## src/rtl/mem_arbiter.sv

```systemverilog
// Arbiter sharing the single pmem line port between the I-cache and the D-cache.
// One line transaction is in flight at a time; the request is latched at grant and held to pmem_resp.
module mem_arbiter #(
    parameter int unsigned ADDR_WIDTH     = 16,
    parameter int unsigned LINE_WIDTH     = 128,
    parameter bit          FIXED_PRIORITY = 1'b0
) (
    input  logic                  clk,
    input  logic                  reset,

    input  logic                  icache_read,
    input  logic [ADDR_WIDTH-1:0] icache_addr,
    output logic [LINE_WIDTH-1:0] icache_rdata,
    output logic                  icache_resp,

    input  logic                  dcache_read,
    input  logic                  dcache_write,
    input  logic [ADDR_WIDTH-1:0] dcache_addr,
    input  logic [LINE_WIDTH-1:0] dcache_wdata,
    output logic [LINE_WIDTH-1:0] dcache_rdata,
    output logic                  dcache_resp,

    output logic                  pmem_read,
    output logic                  pmem_write,
    output logic [ADDR_WIDTH-1:0] pmem_addr,
    output logic [LINE_WIDTH-1:0] pmem_wdata,
    input  logic [LINE_WIDTH-1:0] pmem_rdata,
    input  logic                  pmem_resp
);

    typedef enum logic [1:0] {
        StIdle,
        StServeI,
        StServeD
    } state_e;

    typedef enum logic {
        SrcICache,
        SrcDCache
    } src_e;

    state_e                state_q, state_d;
    src_e                  last_served_q, last_served_d;
    logic                  op_write_q, op_write_d;
    logic [ADDR_WIDTH-1:0] addr_q, addr_d;
    logic [LINE_WIDTH-1:0] wdata_q, wdata_d;

    logic i_req;
    logic d_req;
    logic d_wins;

    assign i_req = icache_read;
    assign d_req = dcache_read | dcache_write;

    // D takes the port when alone, under fixed priority, or when I was served last.
    assign d_wins = d_req & (~i_req | FIXED_PRIORITY | (last_served_q == SrcICache));

    always_ff @(posedge clk or posedge reset) begin
        if (reset) begin
            state_q       <= StIdle;
            last_served_q <= SrcICache;
            op_write_q    <= 1'b0;
            addr_q        <= '0;
            wdata_q       <= '0;
        end else begin
            state_q       <= state_d;
            last_served_q <= last_served_d;
            op_write_q    <= op_write_d;
            addr_q        <= addr_d;
            wdata_q       <= wdata_d;
        end
    end

    always_comb begin
        state_d       = state_q;
        last_served_d = last_served_q;
        op_write_d    = op_write_q;
        addr_d        = addr_q;
        wdata_d       = wdata_q;

        unique case (state_q)
            StIdle: begin
                if (d_wins) begin
                    state_d       = StServeD;
                    last_served_d = SrcDCache;
                    addr_d        = dcache_addr;
                    // Read and write together is a writeback.
                    op_write_d    = dcache_write;
                    if (dcache_write) begin
                        wdata_d = dcache_wdata;
                    end
                end else if (i_req) begin
                    state_d       = StServeI;
                    last_served_d = SrcICache;
                    addr_d        = icache_addr;
                    op_write_d    = 1'b0;
                end
            end
            StServeI, StServeD: begin
                if (pmem_resp) begin
                    state_d = StIdle;
                end
            end
            default: state_d = StIdle;
        endcase
    end

    assign pmem_read  = (state_q == StServeI) | ((state_q == StServeD) & ~op_write_q);
    assign pmem_write = (state_q == StServeD) & op_write_q;
    assign pmem_addr  = addr_q;
    assign pmem_wdata = wdata_q;

    assign icache_resp  = (state_q == StServeI) & pmem_resp;
    assign dcache_resp  = (state_q == StServeD) & pmem_resp;
    assign icache_rdata = pmem_rdata;
    assign dcache_rdata = pmem_rdata;

endmodule

```

## config.mk

```make
export PLATFORM = ihp-sg13g2
export DESIGN_NAME = mem_arbiter
export DESIGN_NICKNAME = d
export VERILOG_FILES = /design/src/rtl/mem_arbiter.sv
export SDC_FILE = /design/constraint.sdc
export NUM_CORES = 1
export LEC_CHECK = 0
export ABC_AREA = 0
export BUFFER_PORTS_ARGS = -buffer_cell sg13g2_buf_2
export CORE_AREA = 24 24 213 216
export CTS_BUF_LIST = sg13g2_buf_4
export DETAILED_ROUTE_END_ITERATION = 8
export DIE_AREA = 0 0 237 240
export PLACE_DENSITY_LB_ADDON = 0.15
export SYNTH_ARGS = -nofsm -noshare
export SYNTH_HDL_FRONTEND = slang
export SYNTH_SLANG_ARGS = --single-unit
```

## constraint.sdc

```tcl
create_clock -name clk -period 4.4 [get_ports clk]
set_input_delay 0.88 -clock clk [delete_from_list [all_inputs] [get_ports clk]]
set_output_delay 0.88 -clock clk [all_outputs]
set_load 0.005 [all_outputs]
```

Word level (Yosys, flattened, before mapping)
Cells that the tools add are included.
{"block": "word_totals", "out_inout_bits": 404, "elab_cells": 35, "inputBits": 294, "ff_bits": 148}
{"block": "classes", "muxes": 9, "reduce_logical": 6, "eq_ne": 4, "bitwise": 11}
{"cell": "two-way mux 16 bit", "n": 2}
{"cell": "two-way mux 2 bit", "n": 3}
{"cell": "bitwise AND 1 bit", "n": 5}
{"cell": "case mux 2 bit (2 select lines)", "n": 1}
{"cell": "AND reduction 2 bit", "n": 2}
{"cell": "two-way mux 1 bit", "n": 3}
{"cell": "!= test 3 bit, second input constant", "n": 1}
{"cell": "inverter 1 bit", "n": 3}
{"cell": "bitwise OR 1 bit", "n": 3}
{"cell": "AND reduction 3 bit", "n": 1}
{"cell": "== test 2 x 1 -> 1 bit, second input constant", "n": 1}
{"cell": "== test 2 bit, second input constant", "n": 1}
{"cell": "logical NOT 2 bit", "n": 1}
{"cell": "!= test 2 bit, second input constant", "n": 1}
{"cell": "nonzero test 2 bit", "n": 1}
{"cell": "OR reduction 2 bit", "n": 1}

Longest topological paths before layout
Gate-level depths: netlist of run 1.
{"block": "depth", "word_depth": 5, "depth_mapped": 6, "depth_no_buf": 4}

Worst setup path after synthesis of run 1
Ideal clock, no wire load.
{"block": "synth_timing", "path_type": "in2out", "start": "in pmem_resp", "end": "out dcache_resp", "n_path_buf": 0, "arrival_ps": 972, "cell_stages": 2, "slack_ps": 2548, "t_required_ps": 3520, "path_cell_list": "inv_1 -> nor2_1"}
{"block": "synth_via", "elab_chain_len": 1}
{"item": "start, declared", "line": "28", "rtl": "input logic pmem_resp"}
{"item": "bitwise AND 1 bit", "line": "114", "rtl": "assign dcache_resp = (state_q == StServeD) & pmem_resp;"}
{"item": "end, declared", "line": "21", "rtl": "output logic dcache_resp,"}
Every way passes these cells.

Final worst setup path of run 1
{"block": "layout_timing", "start": "in icache_read", "end": "reg wdata_q[96] (netlist: pmem_wdata[96])"}
{"block": "layout_via", "elab_chain_len": 4}
{"item": "start, declared", "line": "11", "rtl": "input logic icache_read,"}
{"item": "inverter 1 bit", "line": "56", "rtl": "assign d_wins = d_req & (~i_req | FIXED_PRIORITY | (last_served_q == SrcICache));"}
{"item": "bitwise OR 1 bit", "line": "56"}
{"item": "bitwise AND 1 bit", "line": "56"}
{"item": "AND reduction 3 bit (no line)"}
{"item": "end signal, assigned", "line": "70", "rtl": "wdata_q <= wdata_d;"}
{"item": "end, declared", "line": "46", "rtl": "logic [LINE_WIDTH-1:0] wdata_q, wdata_d;"}
Every way passes these cells.
A chain may end at the register's enable or synchronous reset.

==> results of run 1 <==
routing by layer:
metal | vias up | GRT usage [%] | routed length (µm)
Metal2 | 2173 | 15.9 | 16100
Metal4 | 2 | 1.49 | 1450
Metal1 | 2150 | - | -
Metal5 | - | 0.0246 | 41
Metal3 | 155 | 14.4 | 18000
state kept, by name, indices dropped and copies added, names as in the netlist:
name and flops:
pmem_wdata 128, last_served_q 1, state_q 2, pmem_addr 16, op_write_q 1
worst paths after layout:
check,start,to,slack (ns),cells past startpoint
setup / recovery,icache_read,pmem_wdata[96],2.33,8
hold reg to reg,pmem_wdata[101],pmem_wdata[101],0.32,1
min in group asynchronous,reset,pmem_wdata[36],0.85,2
max in group asynchronous,reset,pmem_wdata[81],2.57,6
setup reg to reg,state_q[0],pmem_wdata[96],2.65,7
hold / removal,pmem_wdata[101],pmem_wdata[101],0.32,1
power by group:
group | internal (W) | switching, W | total [W]
Clock | 0.000414 | 0.000346 | 0.000762
Sequential | 0.00275 | 0.000243 | 0.00299
Combinational | 0.000901 | 0.000548 | 0.00145
Total | 0.00407 | 0.00114 | 0.00520
cells in the final DEF, fill, tap and decap left out:
cell type / n
o21ai_1: 5
nand2b_1: 3
nor2b_1: 1
a21oi_1: 1
buf_1: 45
nor2_1: 4
buf_4: 49
mux2_1: 160
inv_1: 16
buf_2: 314
nor3_1: 1
dfrbpq_1: 148
nor2_2: 1
nand2_1: 2
nand3_1: 1
layout make-up:
cell class	count	area (µm²)	area share, %
clock buffer	49	711	4.98
inverter	4	21.8	0.152
multi-input combinational	179	3070	21.5
clock inverter	12	65.3	0.457
sequential	148	7250	50.7
timing repair buffer	359	3180	22.2
cells by family (layout without fill, tap and decap cells):
group,after synthesis,in the layout,synth area share [%]
buf+inv,279,424,19.6
flops,148,148,56.5
mux,160,160,22.6
simple gates,13,13,0.849
compound gates,6,6,0.424
Yosys cell counts (2+ instances only):
library cell | count | share of area [%]
o21ai_1 | 5 | 0.35
buf_1 | 256 | 14
buf_2 | 2 | 0.14
nand2b_1 | 3 | 0.21
buf_4 | 3 | 0.34
buf_16 | 11 | 3.9
buf_8 | 3 | 0.55
dfrbpq_1 | 148 | 57
nor2_1 | 4 | 0.23
mux2_1 | 160 | 23
nand2_1 | 2 | 0.11
inv_1 | 4 | 0.17
through the flow:
step / worst slack (ns) / power, W
6_report: 2.33 / 0.00520
5_1_grt: 2.20 / 0.00548
4_1_cts: 2.27 / 0.00528
3_5_place_dp: 1.85 / 0.00450
3_3_place_gp: 1.91 / 0.00449
2_1_floorplan: 0.789 / 0.00389
worst max-delay path, stage by stage:
cell	delay, ns
buf_2	0.07
nand2_1	0.03
nand3_1	0.40
buf_1	0.21
buf_1	0.20
buf_2	0.18
buf_1	0.18
mux2_1	0.17
==> results.md, run 1 <==
* Postcts setup bufs at 0
* Io pins at ~700
* Final HPWL DP at 30.4 mm
* Largest fanout on the critical path at 8
* Max transition margin at approximately four fifths
* Tightest Hold Check Type: reg -> reg
* Die area at around 0.057 mm²
* Peak VDD IR at ~2.5 mV
* Synth unique cells at 17
* Setup-failing EPs final at 0
* DRC violations left at 0
* Clock transition at path regs at approximately 0.040 ns
* Global route overflow at 0
* Period utilization at a little under half
* Dpl cell area at around 0.014 mm²
* Site Rows at 50
* Clock skew at between 0.009 and 0.01 ns
* Sequential area share after synthesis at a little under three fifths
* Post-synthesis cell count at approximately 610
* Port Buffers at between 300 and 400
* Clk buf depth at 3
* First-pass GRT wire length at around 48 mm
* RSZ-0062 raised after global routing: no
* Total GRT Usage at between 7 and 8%
* Minimum clock period at approximately 2.1 ns
* Yosys reg bits at about 150
* Share of cells above drive strength 1 at roughly 48%
* TritonCTS Sinks at between 100 and 150
* Synthesized area at roughly 0.013 mm²
* Final setup TNS at 0 ns
* Hold WS at approximately 0.32 ns
* Fill cells at approximately 2,200
* Total number of vias at about 4,500
* Startpoint types: input pin
* Initial antenna violation count at 0
* Number of global-route vias before repair at 5,427
* Mean routed wirelength per cell at roughly 47 µm
* Leakage at ~1400 nW
* NumNets Final at 1,035
* Htree depth at 5
* Vias/cell at 5.97
* Outcome: complete, but fails checks
* Initial Utilization at roughly 36%
* Inst Count DP at 690
* Fin cells at around 750
* Post-CTS sizing at 0
* CTS Buf Count at between 40 and 50
* CTS root buf: buf_4
* Final Cell Area at 0.0143 mm²
* Max Slew Vio Count at 0
* CTS tree: built
* N_diodes at 0
* Pin count of the biggest net entering global routing at 17
* Critical path class: in -> reg
* Max-cap viol count at 0
* Worst slew pin tran at approximately 0.48 ns
* Router iterations before antenna repair at 4
* Core ar. at ~0.036 mm²
* Cts hold-fix bufs at 0
* Worst setup EP type: flop
* Clock Latency Late Sink at 0.39 ns
* Crit path DAT at 2.33 ns
* PwrDens at 364 mW/mm²
* P&R area growth vs syn at 11.4%
* Post-Syn Area per Cell at 21.2 µm²
* 1st-iter DRT viols at about 210
* GP Congestion at ~0.60
* DIE HEIGHT at ~240 µm
* Final-report hold violation count at 0
* WP data required at between 4 and 5 ns
* Synth warnings at 1
* Antenna Nets Post-Route at 0
* N_taps at 0
* Final WL at ~36 mm
* Failing checks: max-fanout violations
* Ys flop type: dfrbpq_1
* Max Clk Rate at 484 MHz
* Max-fanout violation count at 1
* Post-Syn Nets at 900
* Die span in x at ~240 µm
* Core Util, Final at roughly two fifths
Power figures use the tool's default switching activity.
==> run 2: changes to the inputs <==
CORE_AREA = 24 24 178 257   (was 24 24 213 216)
DIE_AREA = 0 0 202 281   (was 0 0 237 240)
clock period = 1.9 ns   (was 4.4 ns; I/O delays follow)
==> results.md, run 2 (synthesis results as in run 1) <==
* WP data required at 1.52 ns (-3.14 ns)
* CTS tree: built
* Crit path DAT at 0.93 ns (-1.40 ns)
* DRC violations left at 0 (unchanged)
* Startpoint types: flop
* Clock Latency Late Sink at 0.37 ns (-0.02 ns)
* First-pass GRT wire length at 48.8 mm (+2.7%)
* Metal4 wire len at 1.86 mm (+28%)
* Worst slew pin tran at 0.383 ns (-0.101 ns)
* Period utilization at between 60 and 70%
* Max-fanout violation count at 1 (unchanged)
* CTS Buf Count at 49 (unchanged)
* RSZ-0062 raised after global routing: no
* Initial Utilization at 36.8% (+0.84 points)
* N_taps at 0 (unchanged)
* Post-CTS sizing at 0 (unchanged)
* Leakage at 1370 nW (-3.9%)
* Mean routed wirelength per cell at 48.0 µm (+1.3%)
* Largest register FFs at 128 (unchanged)
* Minimum clock period at between 1 and 1.5 ns
* Htree depth at 5 (unchanged)
* Setup-failing EPs final at 0 (unchanged)
* Final WL at 36.4 mm (+2.3%)
* Die span in x at 202 µm (-15%)
* PwrDens at 846 mW/mm² (+130%)
* Final-report hold violation count at 0 (unchanged)
* Final HPWL DP at 31.1 mm (+2.5%)
* Worst setup EP type: output pin
* Max Slew Vio Count at 0 (unchanged)
* Hold WS at 0.169 ns (-0.147 ns)
* Failing checks: max-fanout violations
* Site Rows at 60 (+20%)
* NumNets Final at 1,042 (+0.68%)
* Tightest Hold Check Type: in -> reg
* N_diodes at 0 (unchanged)
* Pin count of the biggest net entering global routing at 17 (unchanged)
* Antenna Nets Post-Route at 0 (unchanged)
* Max-cap viol count at 0 (unchanged)
* Dpl cell area at 0.0136 mm² (+0.44%)
* Metal3 routed WL at 17.2 mm (-4.6%)
* Number of global-route vias before repair at 5,235 (-3.5%)
* Fin cells at 758 (+0.93%)
* Clock skew at 0.0127 ns (+0.00364 ns)
* Inst Count DP at 697 (+1.0%)
* TritonCTS Sinks at 148 (unchanged)
* Initial antenna violation count at 0 (unchanged)
* Max transition margin at 84.7% (+4.0 points)
* Clk buf depth at 3 (unchanged)
* Leading cell types in the layout, fill and taps excluded: buf_2 (318), mux2_1 (160), dfrbpq_1 (148), buf_4 (49), buf_1 (48)
* Port Buffers at 313 (unchanged)
* Die area at 0.0568 mm² (-0.21%)
* Outcome: complete, but fails checks
* Cts hold-fix bufs at 0 (unchanged)
* GP Congestion at 0.638 (+6.7%)
* Io pins at 698 (unchanged)
* Metal2 Routed Length at 17.3 mm (+7.5%)
* Total GRT Usage at 8.15% (+0.26 points)
* Share of cells above drive strength 1 at 48.7% (+0.21 points)
* Clock transition at path regs at 0.05 ns (about the same)
* Peak VDD IR at 12.7 mV (+410%)
* Core ar. at 0.0348 mm² (-2.3%)
* Critical path class: reg -> out
* CTS root buf: buf_4
* Global route overflow at 0 (unchanged)
* Vias/cell at 5.81 (-2.6%)
* 1st-iter DRT viols at 206 (unchanged)
* Postcts setup bufs at 0 (unchanged)
* Final Cell Area at 0.0144 mm² (+0.42%)
* DIE HEIGHT at 281 µm (+17%)
* P&R area growth vs syn at 11.9%
* Max Clk Rate at about 770 MHz
* Router iterations before antenna repair at 4 (unchanged)
* Largest fanout on the critical path at 4 (-4)
* Most common cell after layout, fill and taps aside: buf_2
* Total number of vias at 4,405 (-1.7%)
* Final setup TNS at 0 ns (unchanged)
[run 2: final timing paths]
path                            slack (ns)           from  cells past startpoint              to
worst max-delay path                  0.59     state_q[0]                      3       pmem_read
max in group asynchronous             1.10          reset                      4  pmem_wdata[91]
worst max register to register        0.68  last_served_q                      6  pmem_wdata[16]
min in group asynchronous             0.40          reset                      3  pmem_wdata[66]
worst min register to register        0.32  pmem_wdata[0]                      1   pmem_wdata[0]
worst min-delay path                  0.17      pmem_resp                      2      state_q[1]
[run 2: metrics by stage]
stage	total power [W]	util, %	worst slack, ns
after global placement	0.0105	39.0	0.409
final	0.0121	41.2	0.594
after floorplan	0.00899	-	0.0246
after CTS	0.0123	41.2	0.563
after detailed placement	0.0105	39.0	0.396
after global routing	0.0128	41.2	0.465
[run 2: critical path, stage by stage, from the launching register on]
cell and delay, ns:
dfrbpq_1 0.20, nand2b_1 0.14, o21ai_1 0.11, buf_2 0.10
[run 2: layout make-up]
cell class	instances	area [µm²]
fill	2112	20500
sequential	148	7250
timing repair buffer	366	3230
multi-input combinational	179	3070
clock buffer	49	711
clock inverter	12	65.3
inverter	4	23.6
[run 2: where the power goes]
group / total, W / switching, W / internal, W
Combinational: 0.00341 / 0.00131 / 0.00210
Sequential: 0.00694 / 0.000570 / 0.00637
Clock: 0.00180 / 0.000836 / 0.000961
[run 2: per-layer routing]
layer / up-vias / part of all wire [%] / global-route usage [%]
Metal5: - / 0.16 / 0.0485
Metal4: 8 / 5.1 / 1.82
Metal3: 164 / 47 / 13.6
Metal2: 2074 / 48 / 17.7
Metal1: 2159 / - / -
==> run 3: changes to the inputs <==
clock period = 1.2 ns   (was 1.9 ns; I/O delays follow)
==> results.md, run 3 (synthesis results as in run 1) <==
* Outcome: complete, but fails checks
* Failing checks: max-fanout violations
* WP data required at 0.96 ns (-0.56 ns)
* Period utilization at 95.0%
* CP max stage cell: dfrbpq_2
* Fin cells at 825 (+8.8%)
* Inst Count DP at 701 (+0.57%)
* First-pass GRT wire length at 52.0 mm (+6.4%)
* Die area at 0.0568 mm² (unchanged)
* Share of cells above drive strength 1 at 48.1% (-0.56 points)
* Fill cells at 2,031 (-3.8%)
* TritonCTS Sinks at 148 (unchanged)
* CTS Buf Count at 49 (unchanged)
* NumNets Final at 1,109 (+6.4%)
* 1st-iter DRT viols at 197 (-4.4%)
* Pre-CTS setup slack at -0.0296 ns (-0.426 ns)
* Clk pwr share at 14.4% (-0.4 points)
* Max transition margin at 90.0% (+5.3 points)
* Router iterations before antenna repair at 4 (unchanged)
* Port Buffers at 313 (unchanged)
* Largest fanout on the critical path at 4 (unchanged)
* Number of global-route vias before repair at 5,323 (+1.7%)
* Site Rows at 60 (unchanged)
* Net switching power at 0.00427 W (+57%)
* Global route overflow at 0 (unchanged)
* CTS root buf: buf_4
* Io pins at 698 (unchanged)
* N_diodes at 0 (unchanged)
* Initial Utilization at 36.8% (unchanged)
* Metal2 Routed Length at 19.9 mm (+15%)
* Crit path DAT at 0.90 ns (-0.03 ns)
* Reg-to-reg startpoint: state_q[0]
* Leading cell types in the layout, fill and taps excluded: buf_2 (326), mux2_1 (160), dfrbpq_1 (146), dlygate4sd3_1 (61), buf_4 (59)
* DRC violations left at 0 (unchanged)
* Largest register FFs at 128 (unchanged)
* Final WL at 39.7 mm (+9.1%)
* Crit path buf inv count at 1 (unchanged)
* Combinational share of power at 29.3% (+1.3 points)
* Reg2reg path depth at 6 (unchanged)
* Total number of vias at 4,740 (+7.6%)
* PnR Total Power at 0.0195 W (+61%)
* Max-cap viol count at 0 (unchanged)
* Startpoint types: flop
* Part of the power in registers at 56.3% (-0.8 points)
* Total GRT Usage at 8.79% (+0.64 points)
* Hold WS at 0.0494 ns (-0.120 ns)
* Setup-failing EPs final at 0 (unchanged)
* Clock Latency Late Sink at 0.38 ns (about the same)
* Mean routed wirelength per cell at 48.2 µm (+0.28%)
* Critical path class: reg -> out
* DIE HEIGHT at 281 µm (unchanged)
* Core Util, Final at 44.8% (+3.6 points)
* Max Clk Rate at 877 MHz
* Htree depth at 5 (unchanged)
* Clock transition at path regs at 0.04 ns (about the same)
* Critical path's largest stage delay at 0.19 ns (about the same)
* Cell count along the critical path at 3 (unchanged)
* Worst setup EP type: output pin
* Metal3 routed WL at 17.4 mm (+1.2%)
* Vias/cell at 5.75 (-1.1%)
* Antenna Nets Post-Route at 0 (unchanged)
* Max Slew Vio Count at 0 (unchanged)
* N_taps at 0 (unchanged)
* Clk buf depth at 3 (unchanged)
* Most common cell after layout, fill and taps aside: buf_2
* Die span in x at 202 µm (unchanged)
* Worst setup startpoint: state_q[0]
* Max-fanout violation count at 1 (unchanged)
* RSZ-0062 raised after global routing: yes
* Pint at 0.0152 W (+62%)
* Peak VDD IR at 21.7 mV (+71%)
* Initial antenna violation count at 0 (unchanged)
* Setup slack, reg-to-reg at 0.13 ns (-0.55 ns)
* GP Congestion at 0.645 (+1.1%)
* Critical Path End: pmem_read
* Worst slew pin tran at 0.250 ns (-0.133 ns)
* PwrDens at 1250 mW/mm² (+48%)
* Pin count of the biggest net entering global routing at 17 (unchanged)
* Final-report hold violation count at 0 (unchanged)
* Minimum clock period at 1.14 ns
* Final HPWL DP at 33.9 mm (+9.0%)
* Worst path cell trace: nand2b_2 -> o21ai_1 -> buf_2
* Endpoint of the worst register-to-register path: pmem_wdata[45]
* Tightest Hold Check Type: in -> reg
* Core ar. at 0.0348 mm² (unchanged)
* Top Family by Delay on Critical Path: flip-flops
* Clock skew at 0.00732 ns (-0.00533 ns)
* P&R area growth vs syn at 21.6%
* Leakage at 1330 nW (-3.3%)
* Net Sw Frac at 21.9% (-0.45 points)
* Metal4 wire len at 2.41 mm (+30%)
* Fin worst setup slack at 0.0600 ns (-0.534 ns)
* CTS tree: built
[run 3: cell types whose count changed in the layout (fill, tap and decap cells not counted), moves of 2 or more]
cell           before  now
nand2b_1            3    1
dfrbpq_2            0    2
dlygate4sd3_1       0   61
nand2b_2            0    2
buf_1              48   30
dfrbpq_1          148  146
buf_2             318  326
buf_8               0    6
buf_4              49   59
[run 3: routing by layer]
layer / up-vias / GRT usage (%) / part of all wire [%]
Metal2: 2260 / 20.0 / 50
Metal5: - / 0 / 0.013
Metal1: 2305 / - / -
Metal3: 171 / 13.8 / 44
Metal4: 4 / 2.17 / 6.1
[run 3: power groups by stage]
stage | sequential, W | combinational [W] | clock, W
CTS | 0.0110 | 0.00568 | 0.00287
finish | 0.0110 | 0.00572 | 0.00280
global route | 0.0112 | 0.00616 | 0.00311
global placement | 0.0111 | 0.00561 | 0
detailed placement | 0.0110 | 0.00572 | 0
floorplan | 0.0109 | 0.00334 | 0
[run 3: stage by stage]
| step | setup TNS (ns) | instance area (µm²) |
|---|---|---|
| final | 0 | 15600 |
| after CTS | -0.000307 | 14600 |
| after global routing | -0.0379 | 15600 |
| after detailed placement | -0.627 | 13800 |
| after global placement | -0.436 | 13800 |
| after floorplan | 0 | 12800 |
[run 3: final cells by class]
cell class	instances	area (µm²)	area share (%)
flip-flops and latches	148	7250	46.5
repair buffers	433	4460	28.6
multi-input cells	179	3080	19.7
clock buffers	49	711	4.56
clock inverters	12	65.3	0.419
inverters	4	27.2	0.175
[run 3: repair_timing]
action,4_1_cts,5_1_grt
setup endpoints to repair,1,4
endpoints found under the hold margin,2,60
resized for setup,1,3
setup buffers,1,1
hold buffers,1,60
pin swaps,1,2
[run 3: worst min-delay path by stage]
stage	slack [ns]	to	cells past startpoint	from
after floorplan	0.29	last_served_q	2	last_served_q
after global placement	0.31	pmem_wdata[97]	1	pmem_wdata[97]
after detailed placement	0.30	last_served_q	2	last_served_q
after CTS	0.01	pmem_wdata[15]	2	dcache_wdata[15]
after global routing	-0.0009	pmem_wdata[112]	2	dcache_wdata[112]
final	0.05	pmem_wdata[110]	2	dcache_wdata[110]
